**config.mk**
```make
export PLATFORM = ihp-sg13g2
export DESIGN_NAME = adc_frame_packer_flat
export DESIGN_NICKNAME = d
export VERILOG_FILES = /design/src/rtl/adc_frame_packer_if.sv /design/src/rtl/adc_frame_packer.sv /design/src/flat_wrapper.sv
export SDC_FILE = /design/constraint.sdc
export NUM_CORES = 1
export LEC_CHECK = 0
export BUFFER_PORTS_ARGS = -buffer_cell sg13g2_buf_1
export CAP_MARGIN = 5
export CORE_ASPECT_RATIO = 0.9
export CORE_MARGIN = 25
export CORE_UTILIZATION = 52
export DETAILED_ROUTE_END_ITERATION = 10
export GPL_ROUTABILITY_DRIVEN = 0
export HOLD_SLACK_MARGIN = 0.06
export PLACE_DENSITY = 0.83
export RECOVER_POWER = 25
export SLEW_MARGIN = 10
export SYNTH_ARGS = -nofsm -noshare
export SYNTH_HDL_FRONTEND = slang
export SYNTH_SLANG_ARGS = --single-unit
```
**constraint.sdc**
```tcl
create_clock -name i_clk -period 1.3 [get_ports i_clk]
set_input_delay 0.13 -clock i_clk [delete_from_list [all_inputs] [get_ports i_clk]]
set_output_delay 0.13 -clock i_clk [all_outputs]
set_load 0.1 [all_outputs]
```
**src/rtl/adc_frame_packer_if.sv**
```systemverilog
// -----------------------------------------------------------------------------
// adc_frame_packer_if
//   Byte-stream handshake between the frame packer and its consumer
//   (FT245 sync TX path).
//   o_data  : byte presented by the packer
//   o_valid : o_data valid
//   i_ready : consumer takes the byte when o_valid && i_ready at posedge
//   master  : packer side, slave : consumer side
// -----------------------------------------------------------------------------
`timescale 1ns/1ps
interface adc_frame_packer_if;
    logic [7:0] o_data;
    logic       o_valid;
    logic       i_ready;

    modport master (output o_data, output o_valid, input  i_ready);
    modport slave  (input  o_data, input  o_valid, output i_ready);
endinterface

```
**src/rtl/adc_frame_packer.sv**
```systemverilog
// -----------------------------------------------------------------------------
// adc_frame_packer
//   Packs 4-channel 14-bit ADC sample sets into 10-byte frames:
//     HDR_BYTE, seq, then per channel c: {c[1:0], s[13:8]}, s[7:0]
//   One set can wait in a pending register while another is serialized from
//   the active register, so frames run back-to-back at one byte per cycle.
//   Ports:
//     i_clk, i_rst        : clock, asynchronous active-high reset
//     i_enable            : capture enable (never aborts a frame in flight)
//     i_sample_valid      : one-cycle strobe for i_sample0..3
//     i_sample0..3        : 14-bit channel samples
//     tx (master)         : o_data / o_valid / i_ready byte stream
//     o_overrun_cnt       : saturating count of dropped sets
//     o_busy              : frame in progress or set pending
// -----------------------------------------------------------------------------
`timescale 1ns/1ps
module adc_frame_packer #(
    parameter logic [7:0] HDR_BYTE = 8'hA5
) (
    input  logic                   i_clk,
    input  logic                   i_rst,
    input  logic                   i_enable,
    input  logic                   i_sample_valid,
    input  logic [13:0]            i_sample0,
    input  logic [13:0]            i_sample1,
    input  logic [13:0]            i_sample2,
    input  logic [13:0]            i_sample3,
    output logic [7:0]             o_overrun_cnt,
    output logic                   o_busy,
    adc_frame_packer_if.master     tx
);

    typedef enum logic [1:0] {IDLE, HDR, SEQ, DATA} state_t;

    state_t           state_q;
    logic [2:0]       idx_q;
    logic [7:0]       seq_q;
    logic [7:0]       data_q;
    logic             valid_q;
    logic             pend_vld_q, pend_vld_d;
    logic [7:0]       ovr_q, ovr_d;
    logic [3:0][13:0] pend_q;
    logic [3:0][13:0] act_q;

    logic accept, last_acc, xfer, cap_req, capture, drop;

    // Data byte idx (0..7) of the active set: even = channel tag + high bits.
    function automatic logic [7:0] data_byte(input logic [3:0][13:0] s,
                                             input logic [2:0] idx);
        logic [13:0] w;
        w = s[idx[1+:2]];
        return idx[0] ? w[7:0] : {idx[1+:2], w[13:8]};
    endfunction

    always_comb begin
        accept   = valid_q && tx.i_ready;
        last_acc = accept && (state_q == DATA) && (idx_q == 3'd7);
        xfer     = pend_vld_q && ((state_q == IDLE) || last_acc);
        cap_req  = i_sample_valid && i_enable;
        // A full pending slot can still take a new set if it empties this cycle.
        capture  = cap_req && (!pend_vld_q || xfer);
        drop     = cap_req && !capture;

        pend_vld_d = pend_vld_q;
        if (capture)   pend_vld_d = 1'b1;
        else if (xfer) pend_vld_d = 1'b0;

        ovr_d = ovr_q;
        if (drop && (ovr_q != 8'hFF)) ovr_d = ovr_q + 8'd1;
    end

    always_ff @(posedge i_clk or posedge i_rst) begin
        if (i_rst) begin
            pend_vld_q <= 1'b0;
            ovr_q      <= 8'h00;
        end else begin
            pend_vld_q <= pend_vld_d;
            ovr_q      <= ovr_d;
        end
    end

    // Sample storage carries no reset; the flags above qualify it.
    always_ff @(posedge i_clk) begin
        if (capture) pend_q <= {i_sample3, i_sample2, i_sample1, i_sample0};
        if (xfer)    act_q  <= pend_q;
    end

    // Serializer FSM. o_data/o_valid are registered and only move on accept,
    // which keeps them stable across stalls.
    always_ff @(posedge i_clk or posedge i_rst) begin
        if (i_rst) begin
            state_q <= IDLE;
            idx_q   <= 3'd0;
            seq_q   <= 8'h00;
            data_q  <= 8'h00;
            valid_q <= 1'b0;
        end else begin
            case (state_q)
                IDLE: begin
                    if (xfer) begin
                        state_q <= HDR;
                        data_q  <= HDR_BYTE;
                        valid_q <= 1'b1;
                    end
                end
                HDR: begin
                    if (accept) begin
                        state_q <= SEQ;
                        data_q  <= seq_q;
                    end
                end
                SEQ: begin
                    if (accept) begin
                        state_q <= DATA;
                        idx_q   <= 3'd0;
                        data_q  <= data_byte(act_q, 3'd0);
                    end
                end
                DATA: begin
                    if (accept) begin
                        if (idx_q == 3'd7) begin
                            seq_q <= seq_q + 8'd1;
                            idx_q <= 3'd0;
                            if (pend_vld_q) begin
                                // Pending moves to active this same edge.
                                state_q <= HDR;
                                data_q  <= HDR_BYTE;
                            end else begin
                                state_q <= IDLE;
                                data_q  <= 8'h00;
                                valid_q <= 1'b0;
                            end
                        end else begin
                            idx_q  <= idx_q + 3'd1;
                            data_q <= data_byte(act_q, idx_q + 3'd1);
                        end
                    end
                end
                default: begin
                    state_q <= IDLE;
                    valid_q <= 1'b0;
                end
            endcase
        end
    end

    assign tx.o_data     = data_q;
    assign tx.o_valid    = valid_q;
    assign o_overrun_cnt = ovr_q;
    assign o_busy        = (state_q != IDLE) || pend_vld_q;

endmodule

```
**src/flat_wrapper.sv**
```systemverilog
// flat-port wrapper written by rule: the top's interface ports become plain ports
module adc_frame_packer_flat 
#(
    parameter logic [7:0] HDR_BYTE = 8'hA5
)
  (i_clk, i_rst, i_enable, i_sample_valid, i_sample0, i_sample1, i_sample2, i_sample3, o_overrun_cnt, o_busy, tx_o_data, tx_o_valid, tx_i_ready);
  adc_frame_packer_if tx_i ();
  input  logic i_clk;
  input  logic i_rst;
  input  logic i_enable;
  input  logic i_sample_valid;
  input  logic [13:0] i_sample0;
  input  logic [13:0] i_sample1;
  input  logic [13:0] i_sample2;
  input  logic [13:0] i_sample3;
  output logic [7:0] o_overrun_cnt;
  output logic o_busy;
  output wire logic [$bits(tx_i.o_data)-1:0] tx_o_data;
  output wire logic [$bits(tx_i.o_valid)-1:0] tx_o_valid;
  input wire logic [$bits(tx_i.i_ready)-1:0] tx_i_ready;
  assign tx_o_data = tx_i.o_data;
  assign tx_o_valid = tx_i.o_valid;
  assign tx_i.i_ready = tx_i_ready;
  adc_frame_packer #(.HDR_BYTE(HDR_BYTE)) u_core (.i_clk(i_clk), .i_rst(i_rst), .i_enable(i_enable), .i_sample_valid(i_sample_valid), .i_sample0(i_sample0), .i_sample1(i_sample1), .i_sample2(i_sample2), .i_sample3(i_sample3), .o_overrun_cnt(o_overrun_cnt), .o_busy(o_busy), .tx(tx_i));
endmodule
```
==> results of run 1 <==
## worst reg2reg max path: stages, from the launching register on
cell and delay, ns:
dfrbpq_1 0.18, nand3_1 0.14, nor3_2 0.19, or3_1 0.14, nand2b_2 0.07, buf_4 0.12
buf_4 0.12, mux2_1 0.15
## logic make-up (layout without fill, tap and decap cells)
kind of cell	after synthesis	after routing	synth area share, %
other	1	112	0.0630
AO/OA/AOI/OAI	51	51	4.42
flip-flops	143	143	60.8
XOR/XNOR	14	14	1.76
buffers and inverters	46	269	5.34
AND/OR/NAND/NOR	85	85	6.47
multiplexers	129	129	21.2
## cells in the mapped netlist, drive strengths merged
library cell  number  share of area, %
nand2             23               1.4
mux2             124                20
xnor2             11               1.4
mux4               5               1.7
nand4              6              0.57
and4               3              0.38
nand3              8              0.63
dfrbpq           143                61
nor4               1             0.094
a21oi             11              0.87
xor2               3              0.38
tiehi              1             0.063
or3                2              0.22
nor2              18               1.1
and2               4              0.31
o21ai             22               1.7
nand2b             3              0.28
buf               30               4.6
a21o               2              0.22
inv               16              0.76
nor3               8              0.69
nor2b              9              0.71
a22oi             13               1.2
a221oi             3              0.38
## worst min path at each step
stage	from	end	slack, ns	cells past startpoint
detailed placement	u_core.seq_q[7]	u_core.seq_q[7]	0.27	1
floorplan	i_sample_valid	u_core.pend_vld_q	0.24	2
global route	i_rst	u_core.seq_q[0]	0.09	2
global placement	u_core.seq_q[7]	u_core.seq_q[7]	0.28	1
finish	i_rst	u_core.seq_q[1]	0.11	2
CTS	i_rst	u_core.seq_q[1]	0.09	2
## sequential cells by signal, summed over array words and instances (netlist names)
register and flops:
u_core.o_overrun_cnt 8, u_core.idx_q 3, u_core.seq_q 8, u_core.act_q 56
u_core.tx.o_valid 1, u_core.state_q 2, u_core.pend_q 56, u_core.pend_vld_q 1
u_core.tx.o_data 8
## power breakdown
group / total [uW] / switching [uW] / internal (uW)
combinational: 4530 / 2320 / 2220
sequential: 9610 / 865 / 8750
clock: 5230 / 1540 / 3690
## layer usage
| layer | track usage [%] | up-vias |
|---|---|---|
| Metal1 | - | 2326 |
| Metal2 | 18.5 | 1895 |
| Metal3 | 11.3 | 76 |
| Metal4 | 0 | 0 |
| Metal5 | 0 | - |
## cell type report
cell class | count | area share (%)
tie cells | 112 | 5.25
multi-input cells | 279 | 25.3
repair buffers | 188 | 13.3
inverters | 16 | 0.562
flip-flops and latches | 143 | 45.3
clock buffers | 50 | 9.76
clock inverters | 15 | 0.527
## stage by stage
stage	power (uW)	hold WS (ns)	utilization, %	cell area [um2]	cells
floorplan	12900	0.243	-	12300	580
global placement	13700	0.278	60.2	12800	675
detailed placement	13900	0.272	60.2	12800	675
CTS	19300	0.0852	72.3	15400	800
global route	20200	0.0917	72.7	15500	803
finish	19400	0.114	72.7	15500	803
## timing repair
item | 4_1_cts | 5_1_grt
hold buffers | 59 | 0
pin swaps | 1 | 4
setup endpoints to repair | 31 | 90
gates cloned | 0 | 0
endpoints found under the hold margin | 58 | 0
setup buffers | 1 | 3
gates resized for setup | 2 | 20
==> impl_results.md, run 1 <==
* Post-route DRC violation count at 0
* Initial antenna violation count at 0
* Die Ht at 191 um
* Reg area at 0.00701 mm2
* CTS HTree Levels at 5
* Die width at 207 um
* Sequential cell area fraction in the yosys report at 60.8%
* Total Nets Final at 850
* WL Metal2 at 11800 um
* Reg-to-Reg Start: u_core.idx_q[0]
* # setup viols final at 0
* Via count at 4297
* Dpl ws at -0.0203 ns
* Final period demand of the worst path at 1.24 ns
* CP required at 1.54 ns
* Critical path class: register to register
* Fin Clk Skew at 0.00932 ns
* Crit path to: u_core.pend_q[2]
* DIE AREA at 0.0396 mm2
* Pwr dens at 1250 mW/mm2
* Area occupied by multi-input gates at 0.00392 mm2
* DR top layer: Metal4
* DP HPWL at 15000 um
* Flop-to-flop setup slack at 0.06 ns
* Worst-Skew Late Latency at 0.37 ns
* Most frequent cell on the critical path: buf_4
* Share of cells above drive strength 1 at 10.5%
* Slew margin rel. at 82.7%
* Fillcell total at 808
* GRT Total Usage at 7.26%
* CTS buffer count at 49
* Routed wl Metal3 at 8970 um
* Post-synthesis register bit count at 143
* Final Hold Viols at 0
* CP startpoint: u_core.idx_q[0]
* Setup WS post-layout at 0.0632 ns
* P&R area growth vs syn at 34.3%
* Syn Area/Cell at 24.6 um2
* Most common cell after layout, fill and taps aside: dfrbpq_1
* Worst R2R End: u_core.pend_q[2]
* CTS root buf: buf_8
* Max-slew violations at 0
* Worst path slowest cell: nor3_2
* Synth Warn # at 1
* Crit end category: register
* Clk slew on worst S/H paths at 0.03 ns
* Max clock buf depth at 3
* Fmax at 0.809 GHz
* Crit path arrival time at 1.47 ns
* Initial Util at 54.1%
* Vias per cell at 5.35
* Violated checks: fanout limit
* CTS tree: built
* Buf+Inv Stages, Crit Path at 2
* CP cell instances: nand3_1 -> nor3_2 -> or3_1 -> nand2b_2 -> buf_4 -> buf_4 -> mux2_1
* Drt pass-1 iters at 4
* Synth Cell Area at 0.0115 mm2
* Maximum capacitance violations at 0
* Metal4 routed WL at 466 um
* Well Taps at 0
* Sinks on Clock Net at 143
* Vias in the first global route at 4645
* WL/cell at 26.4 um
* Worst Hold Class: input pin to asynchronous set/reset pin
* Routed WL at 21200 um
* 1st-iter DRT viols at 217
* Tcrit/Tclk final at 95.1%
* Leak pwr at 0.514 uW
* Worst slew pin tran at 0.433 ns
* Max-fanout violation count at 1
* ANT cells at 0
* Crit-path max FO at 8
* Setup TNS at 0 ns
* Max stage delay on crit path at 0.19 ns
* ANT nets after route at 0
* Row count at 36
* Crit path depth at 7
* Global-route wire length before repair at 32500 um
* Grt total ovfl at 0
* Mapped Cells at 469
* Core ar. at 0.0213 mm2
* Netlist cell types at 30
* Port Buffers at 78
* Run status: finished with violations
* IO Pins at 79
* Most frequent cells in the layout: 141 x dfrbpq_1, 124 x mux2_1, 112 x tiehi, 103 x buf_1, 59 x dlygate4sd3_1
* Largest net degree at the start of global routing at 17
* Worst Setup Start Kind: register
* Cell class contributing the biggest share of worst-path delay: simple AND/OR/NAND/NOR gates
* VDD IR max at 16.3 mV
* R2R depth at 7
Power figures use the tool's default switching activity.
==> run 2, diff against run 1 <==
--- a/config.mk
+++ b/config.mk
@@ -6,4 +6,5 @@
 export NUM_CORES = 1
 export LEC_CHECK = 0
+export ABC_CLOCK_PERIOD_IN_PS = 1300
 export BUFFER_PORTS_ARGS = -buffer_cell sg13g2_buf_1
 export CAP_MARGIN = 5
==> constraint.sdc (replaced) <==
create_clock -name i_clk -period 1.3 [get_ports i_clk]
set_input_delay 0.065 -clock i_clk [delete_from_list [all_inputs] [get_ports i_clk]]
set_output_delay 0.065 -clock i_clk [all_outputs]
set_load 0.1 [all_outputs]
==> run 2 against run 1 <==
  * The flow still finishes with violations (fanout limit)
  * Non-clock buffer count up 5
  * Maximum frequency up 0.57%
  * First-iteration DRC count up 28%
  * Cell area about the same
  * Via count up 4.1%
  * Setup slack better by 0.0070 ns
  * Combinational power about the same
  * Die area unchanged
  * Utilization about the same
  * Sequential power about the same
  * Critical path depth down 2
  * Power up 0.27%
==> impl_results.md, run 2 (synthesized netlist as in run 1, its figures left out) <==
* Run status: finished with violations
* Violated checks: fanout limit
* DP HPWL at 15200 um (+1.1%)
* Initial antenna violation count at 0 (unchanged)
* Total power at 19400 uW (+0.27%)
* Dpl ws at -0.00213 ns (+0.0181 ns)
* Final Hold Viols at 0 (unchanged)
* ANT nets after route at 0 (unchanged)
* Core ar. at 0.0213 mm2 (unchanged)
* Worst-Skew Late Latency at 0.37 ns (about the same)
* Port Buffers at 78 (unchanged)
* WL/cell at 27.1 um (+2.8%)
* Initial Util at 54.1% (unchanged)
* Well Taps at 0 (unchanged)
* Flop-to-flop setup slack at 0.07 ns (about the same)
* P&R area growth vs syn at 34.4% (about the same)
* CTS HTree Levels at 5 (unchanged)
* Largest registers: u_core.act_q: 56 flops, u_core.pend_q: 56 flops
* Post-route DRC violation count at 0 (unchanged)
* Die width at 207 um (unchanged)
* Leak pwr at 0.510 uW (-0.90%)
* Hold Path Stages at 6
* Pwr dens at 1250 mW/mm2 (+0.23%)
* CP startpoint: u_core.state_q[0]
* Clk slew on worst S/H paths at 0.02 ns (about the same)
* Final period demand of the worst path at 1.23 ns (-0.00704 ns)
* Worst slew pin tran at 0.429 ns (-0.00321 ns)
* Largest net degree at the start of global routing at 17 (unchanged)
* Setup WS post-layout at 0.0703 ns (+0.00704 ns)
* RSZ-0062 raised after global routing: true
* Most common cell after layout, fill and taps aside: dfrbpq_1
* Max-slew violations at 0 (unchanged)
* CTS buffer count at 49 (unchanged)
* Max clock buf depth at 3 (unchanged)
* Most frequent cells in the layout: 141 x dfrbpq_1, 124 x mux2_1, 112 x tiehi, 108 x buf_1, 60 x dlygate4sd3_1
* Endpoint, Worst Hold: u_core.o_overrun_cnt[7]
* Buf+Inv Stages, Crit Path at 0 (-2)
* IO Pins at 79 (unchanged)
* CTS root buf: buf_8
* Sinks on Clock Net at 143 (unchanged)
* Crit-path max FO at 6 (-2)
* Crit path arrival time at 1.47 ns (about the same)
* Worst Hold Class: input pin to register
* Vias per cell at 5.54 (+3.6%)
* Tcrit/Tclk final at 94.6% (-0.54 points)
* Vias in the first global route at 4799 (+3.3%)
* Total Nets Final at 855 (+0.59%)
* # setup viols final at 0 (unchanged)
* Share of cells above drive strength 1 at 9.91% (-0.55 points)
* Critical path class: register to register
* Row count at 36 (unchanged)
* CTS tree: built
* Fin Clk Skew at 0.00908 ns (-0.000238 ns)
* Grt total ovfl at 0 (unchanged)
* R2R depth at 5 (-2)
* Die Ht at 191 um (unchanged)
* CP required at 1.54 ns (about the same)
* Max stage delay on crit path at 0.27 ns (+0.08 ns)
* Fmax at 0.813 GHz (+0.57%)
* Via count at 4473 (+4.1%)
* Cell class contributing the biggest share of worst-path delay: simple AND/OR/NAND/NOR gates
* 1st-iter DRT viols at 277 (+28%)
* CP cell instances: nor2_1 -> or3_1 -> a221oi_1 -> nand4_1 -> xnor2_1
* Worst Min Path Start: i_enable
* VDD IR max at 12.3 mV (-24%)
* Reg-to-Reg Start: u_core.state_q[0]
* Routed WL at 21900 um (+3.3%)
* ANT cells at 0 (unchanged)
* Max-fanout violation count at 1 (unchanged)
* DIE AREA at 0.0396 mm2 (unchanged)
* Slew margin rel. at 82.9% (+0.13 points)
* Worst Setup Start Kind: register
* GRT Total Usage at 7.45% (+0.19 points)
* Maximum capacitance violations at 0 (unchanged)
* Worst R2R End: u_core.o_overrun_cnt[3]
* Crit end category: register
* Drt pass-1 iters at 4 (unchanged)
* Worst path slowest cell: a221oi_1
* Global-route wire length before repair at 33300 um (+2.6%)
run 2: power breakdown:
| part | internal, uW | switching, uW |
|---|---|---|
| clock | 3680 | 1580 |
| combinational | 2210 | 2340 |
| sequential | 8750 | 880 |
run 2: timing repair:
action,4_1_cts,5_1_grt
gates resized for setup,1,13
endpoints found under the hold margin,65,0
setup buffers,0,4
hold buffers,60,0
endpoints found under the setup margin,7,96
pin swaps,0,4
run 2: metal layers:
metal	wire length (um)	share of wire (%)	vias to the layer above	track usage (%)
Metal2	12100	55	2041	18.7
Metal3	9230	42	94	11.6
Metal4	574	2.6	3	0.235
Metal1	-	-	2335	-
Metal5	25	0.11	-	0
run 2: worst max-delay path by stage:
stage	end	slack [ns]	cells past startpoint
after floorplan	u_core.pend_q[0]	0.01	7
after global placement	u_core.tx.o_data[2]	0.06	6
after detailed placement	u_core.act_q[20]	-0.002	7
after CTS	u_core.act_q[23]	0.004	7
after global routing	u_core.pend_q[1]	-0.009	7
final	u_core.o_overrun_cnt[3]	0.07	5
run 2: worst register-to-register path, delay by kind of cell, from the launching register on:
kind	cells	stage delay, ns
XOR/XNOR	1	0.11
AO/OA/AOI/OAI	1	0.27
flip-flops	1	0.22
AND/OR/NAND/NOR	3	0.50
run 2: per-stage QoR:
step                setup TNS (ns)  utilization, %  hold slack (ns)  area, um2  cells
global placement                 0            60.3            0.254      12800    679
finish                           0            72.8            0.153      15500    807
detailed placement        -0.00213            60.3            0.256      12800    679
CTS                              0            72.4            0.122      15400    803
global route               -0.0471            72.8            0.146      15500    807
floorplan                        0               -            0.178      12300    580
run 2: final cells by class:
cell class	count	area [um2]
Sequential cell	143	7010
Inverter	16	88.9
Timing Repair Buffer	193	2090
Fill cell	819	5800
Tie cell	112	813
Multi-Input combinational cell	279	3900
Clock buffer	49	1500
Clock inverter	15	81.6
==> run 3, diff against run 2 <==
- ABC_AREA: unset -> 1
==> run 3 against run 2 <==
  * Non-clock buffer count grew 7
  * Sequential share of layout area is 0.58 points lower
  * Largest power group unchanged
  * The flow still finishes with violations (fanout limit)
  * Worst hold slack improved by 0.030 ns
  * Final cell count grew 19%
  * Critical endpoint is now u_core.act_q[36]
  * First-iteration DRC count shrank 5.4%
  * Combinational power shrank 14%
  * Synthesized area grew 1.7%
==> impl_results.md, run 3 <==
* RSZ-0062 raised after global routing: true
* Well Taps at 0 (unchanged)
* IO Pins at 79 (unchanged)
* Cell area after layout at 0.0157 mm2 (+1.4%)
* Sequential cell area fraction in the yosys report at 59.8% (-1.0 points)
* Initial antenna violation count at 0 (unchanged)
* Synth top area share at 59.8% (-1.0 points)
* DP HPWL at 16100 um (+6.2%)
* CTS buffer count at 49 (unchanged)
* CTS HTree Levels at 5 (unchanged)
* Post-DP Area at 0.0131 mm2 (+1.9%)
* Grt total ovfl at 0 (unchanged)
* Drt pass-1 iters at 4 (unchanged)
* Clk slew on worst S/H paths at 0.03 ns (about the same)
* Max clock buf depth at 3 (unchanged)
* Top cells by area, synth: dfrbpq_1 60%, mux2_1 9.0%, nand2_1 5.0%, a21oi_1 4.7%, nor2_1 4.0%
* Critical path class: register to register
* Port Buffers at 78 (unchanged)
* GRT Total Usage at 7.91% (+0.46 points)
* Fmax at 0.788 GHz (-3.1%)
* # setup viols final at 0 (unchanged)
* Xor/xnor share of the synthesized area at 1.61% (-0.15 points)
* Synth Warn # at 1 (unchanged)
* DR top layer: Metal5
* Worst Setup Start Kind: register
* Top FF cell, synth: dfrbpq_1
* VDD IR max at 16.0 mV (+30%)
* Largest registers: u_core.act_q: 56 flops, u_core.pend_q: 56 flops
* Worst Hold Class: input pin to register
* P&R area growth vs syn at 34.1%
* Clk pwr share at 28.7% (+1.6 points)
* Synth Cell Area at 0.0117 mm2 (+1.7%)
* 1st-iter DRT viols at 262 (-5.4%)
* Leak pwr at 0.536 uW (+5.1%)
* Simple-Gate Fraction of Synth Area at 12.7% (+6.2 points)
* Synth area leader: dfrbpq_1
* ANT cells at 0 (unchanged)
* Crit path arrival time at 1.51 ns (+0.04 ns)
* Global-route wire length before repair at 35700 um (+7.2%)
* DIE AREA at 0.0401 mm2 (+1.2%)
* Routed WL at 23400 um (+6.7%)
* Die Ht at 192 um (+0.61%)
* P_int at 13600 uW (-7.0%)
* Inst Count DP at 837 (+23%)
* WL/cell at 24.3 um (-11%)
* WL Metal2 at 12500 um (+3.2%)
* Final Hold Viols at 0 (unchanged)
* Post-synthesis register bit count at 143 (unchanged)
* Vias in the first global route at 5267 (+9.8%)
* CTS root buf: buf_8
* Vias per cell at 5.34 (-3.7%)
* Share of cells above drive strength 1 at 9.87% (-0.048 points)
* CTS tree: built
* Crit end category: register
* Post-route DRC violation count at 0 (unchanged)
* Netlist cell types at 26 (-13%)
* Top cells by count, synth: 143 x dfrbpq_1, 81 x nand2_1, 64 x nor2_1
* Max-fanout violation count at 1 (unchanged)
* Top-count cell post-synth: dfrbpq_1
* Die width at 208 um (+0.63%)
* Violated checks: fanout limit
* Final period demand of the worst path at 1.27 ns (+0.0392 ns)
* Maximum capacitance violations at 0 (unchanged)
* Worst-Skew Late Latency at 0.36 ns (about the same)
* CP required at 1.54 ns (about the same)
* Net Sw Power at 4690 uW (-2.1%)
* Run status: finished with violations
* Tcrit/Tclk final at 97.6% (+3.0 points)
* Most frequent cells in the layout: 136 x dfrbpq_1, 116 x buf_1, 112 x tiehi, 80 x nand2_1, 76 x inv_1
* Total Nets Final at 1011 (+18%)
* Syn Area/Cell at 19.0 um2 (-23%)
* Max-slew violations at 0 (unchanged)
* Pwr dens at 1160 mW/mm2 (-7.2%)
* Largest net degree at the start of global routing at 17 (unchanged)
* Logic pwr share at 21.3% (-2.1 points)
* Setup TNS at 0 ns (unchanged)
* ANT nets after route at 0 (unchanged)
* Initial Util at 53.2% (-0.91 points)
* Row count at 37 (+2.8%)
* Mapped Cells at 617 (+32%)
* Mux contribution to synthesized area at 8.98% (-12 points)
* Most common cell after layout, fill and taps aside: dfrbpq_1
* Sinks on Clock Net at 143 (unchanged)
* Switching part of the total at 25.6% (+0.97 points)
* Metal4 routed WL at 1240 um (+120%)
* Core ar. at 0.0220 mm2 (+3.4%)
* Compound-cell area share of the yosys netlist at 9.52% (+5.1 points)
* Worst slew pin tran at 0.441 ns (+0.0114 ns)
* Crit-path max FO at 8 (+2)
* Sequential cell fraction of total power at 50.0% (+0.4 points)
* Routed wl Metal3 at 9660 um (+4.7%)
* Slew margin rel. at 82.4% (-0.46 points)
* Finished Layout Cells at 963 (+19%)
* Via count at 5139 (+15%)
* Largest family of logic cells by synthesized area: simple AND/OR/NAND/NOR gates
* Fin Clk Skew at 0.00371 ns (-0.00538 ns)
-- run 3: power groups by stage --
stage,clock [uW],combinational (uW),sequential (uW)
after floorplan,0,2260,9570
after global placement,0,3520,9130
after detailed placement,0,3630,9190
after CTS,5270,3790,9160
after global routing,5510,4260,9310
final,5240,3900,9150
-- run 3: final timing paths --
path	from	endpoint	slack, ns	cells after the start
max in group asynchronous	i_rst	u_core.tx.o_data[2]	0.52	5
min reg2reg	u_core.seq_q[7]	u_core.seq_q[7]	0.29	1
max	u_core.idx_q[2]	u_core.act_q[36]	0.03	9
min	i_enable	u_core.pend_q[11]	0.18	5
min in group asynchronous	i_rst	u_core.seq_q[7]	0.35	3
max reg2reg	u_core.idx_q[2]	u_core.act_q[36]	0.03	9
-- run 3: kinds of logic (layout without fill, tap and decap cells) --
family | Yosys count | count (layout)
simple gates | 191 | 191
mux | 58 | 58
xor+xnor | 13 | 13
buf+inv | 92 | 327
other cells | 1 | 112
flops | 143 | 143
compound gates | 119 | 119
-- run 3: per-layer routing --
| layer | global-route usage, % | vias to the layer above |
|---|---|---|
| Metal3 | 12.1 | 190 |
| Metal2 | 20.1 | 2237 |
| Metal5 | 0 | - |
| Metal1 | - | 2710 |
| Metal4 | 0.332 | 2 |
-- run 3: what timing repair did --
| action | in CTS | in global routing |
|---|---|---|
| hold buffers | 60 | 0 |
| hold endpoints to repair | 62 | 0 |
| endpoints found under the setup margin | 0 | 53 |
| setup buffers | 0 | 2 |
| gates resized for setup | 0 | 17 |
-- run 3: worst max-delay path, stage by stage (launching register included) --
cell and delay (ns):
dfrbpq_2 0.19, nand3_1 0.06, inv_2 0.05, nand2_2 0.04, inv_2 0.05, o21ai_1 0.17, buf_2 0.13, buf_8 0.08
buf_1 0.17, mux2_1 0.20
-- run 3: final cells by class --
class / count / area, um2
clock buffer: 49 / 1500
clock inverter: 15 / 81.6
fill: 903 / 6310
inverter: 63 / 347
multi-input combinational: 381 / 3860
sequential: 143 / 7020
tie: 112 / 813
timing repair buffer: 200 / 2090
-- run 3: stage by stage --
stage                     power, uW  utilization (%)  setup slack, ns  hold slack, ns
final                         18300             71.4           0.0310           0.182
after global routing          19100             71.4          -0.0433           0.199
after CTS                     18200             71.1           0.0203           0.172
after detailed placement      12800             59.4           0.0416           0.244
after global placement        12600             59.4           0.0735           0.241
after floorplan               11800                -           0.0313           0.179
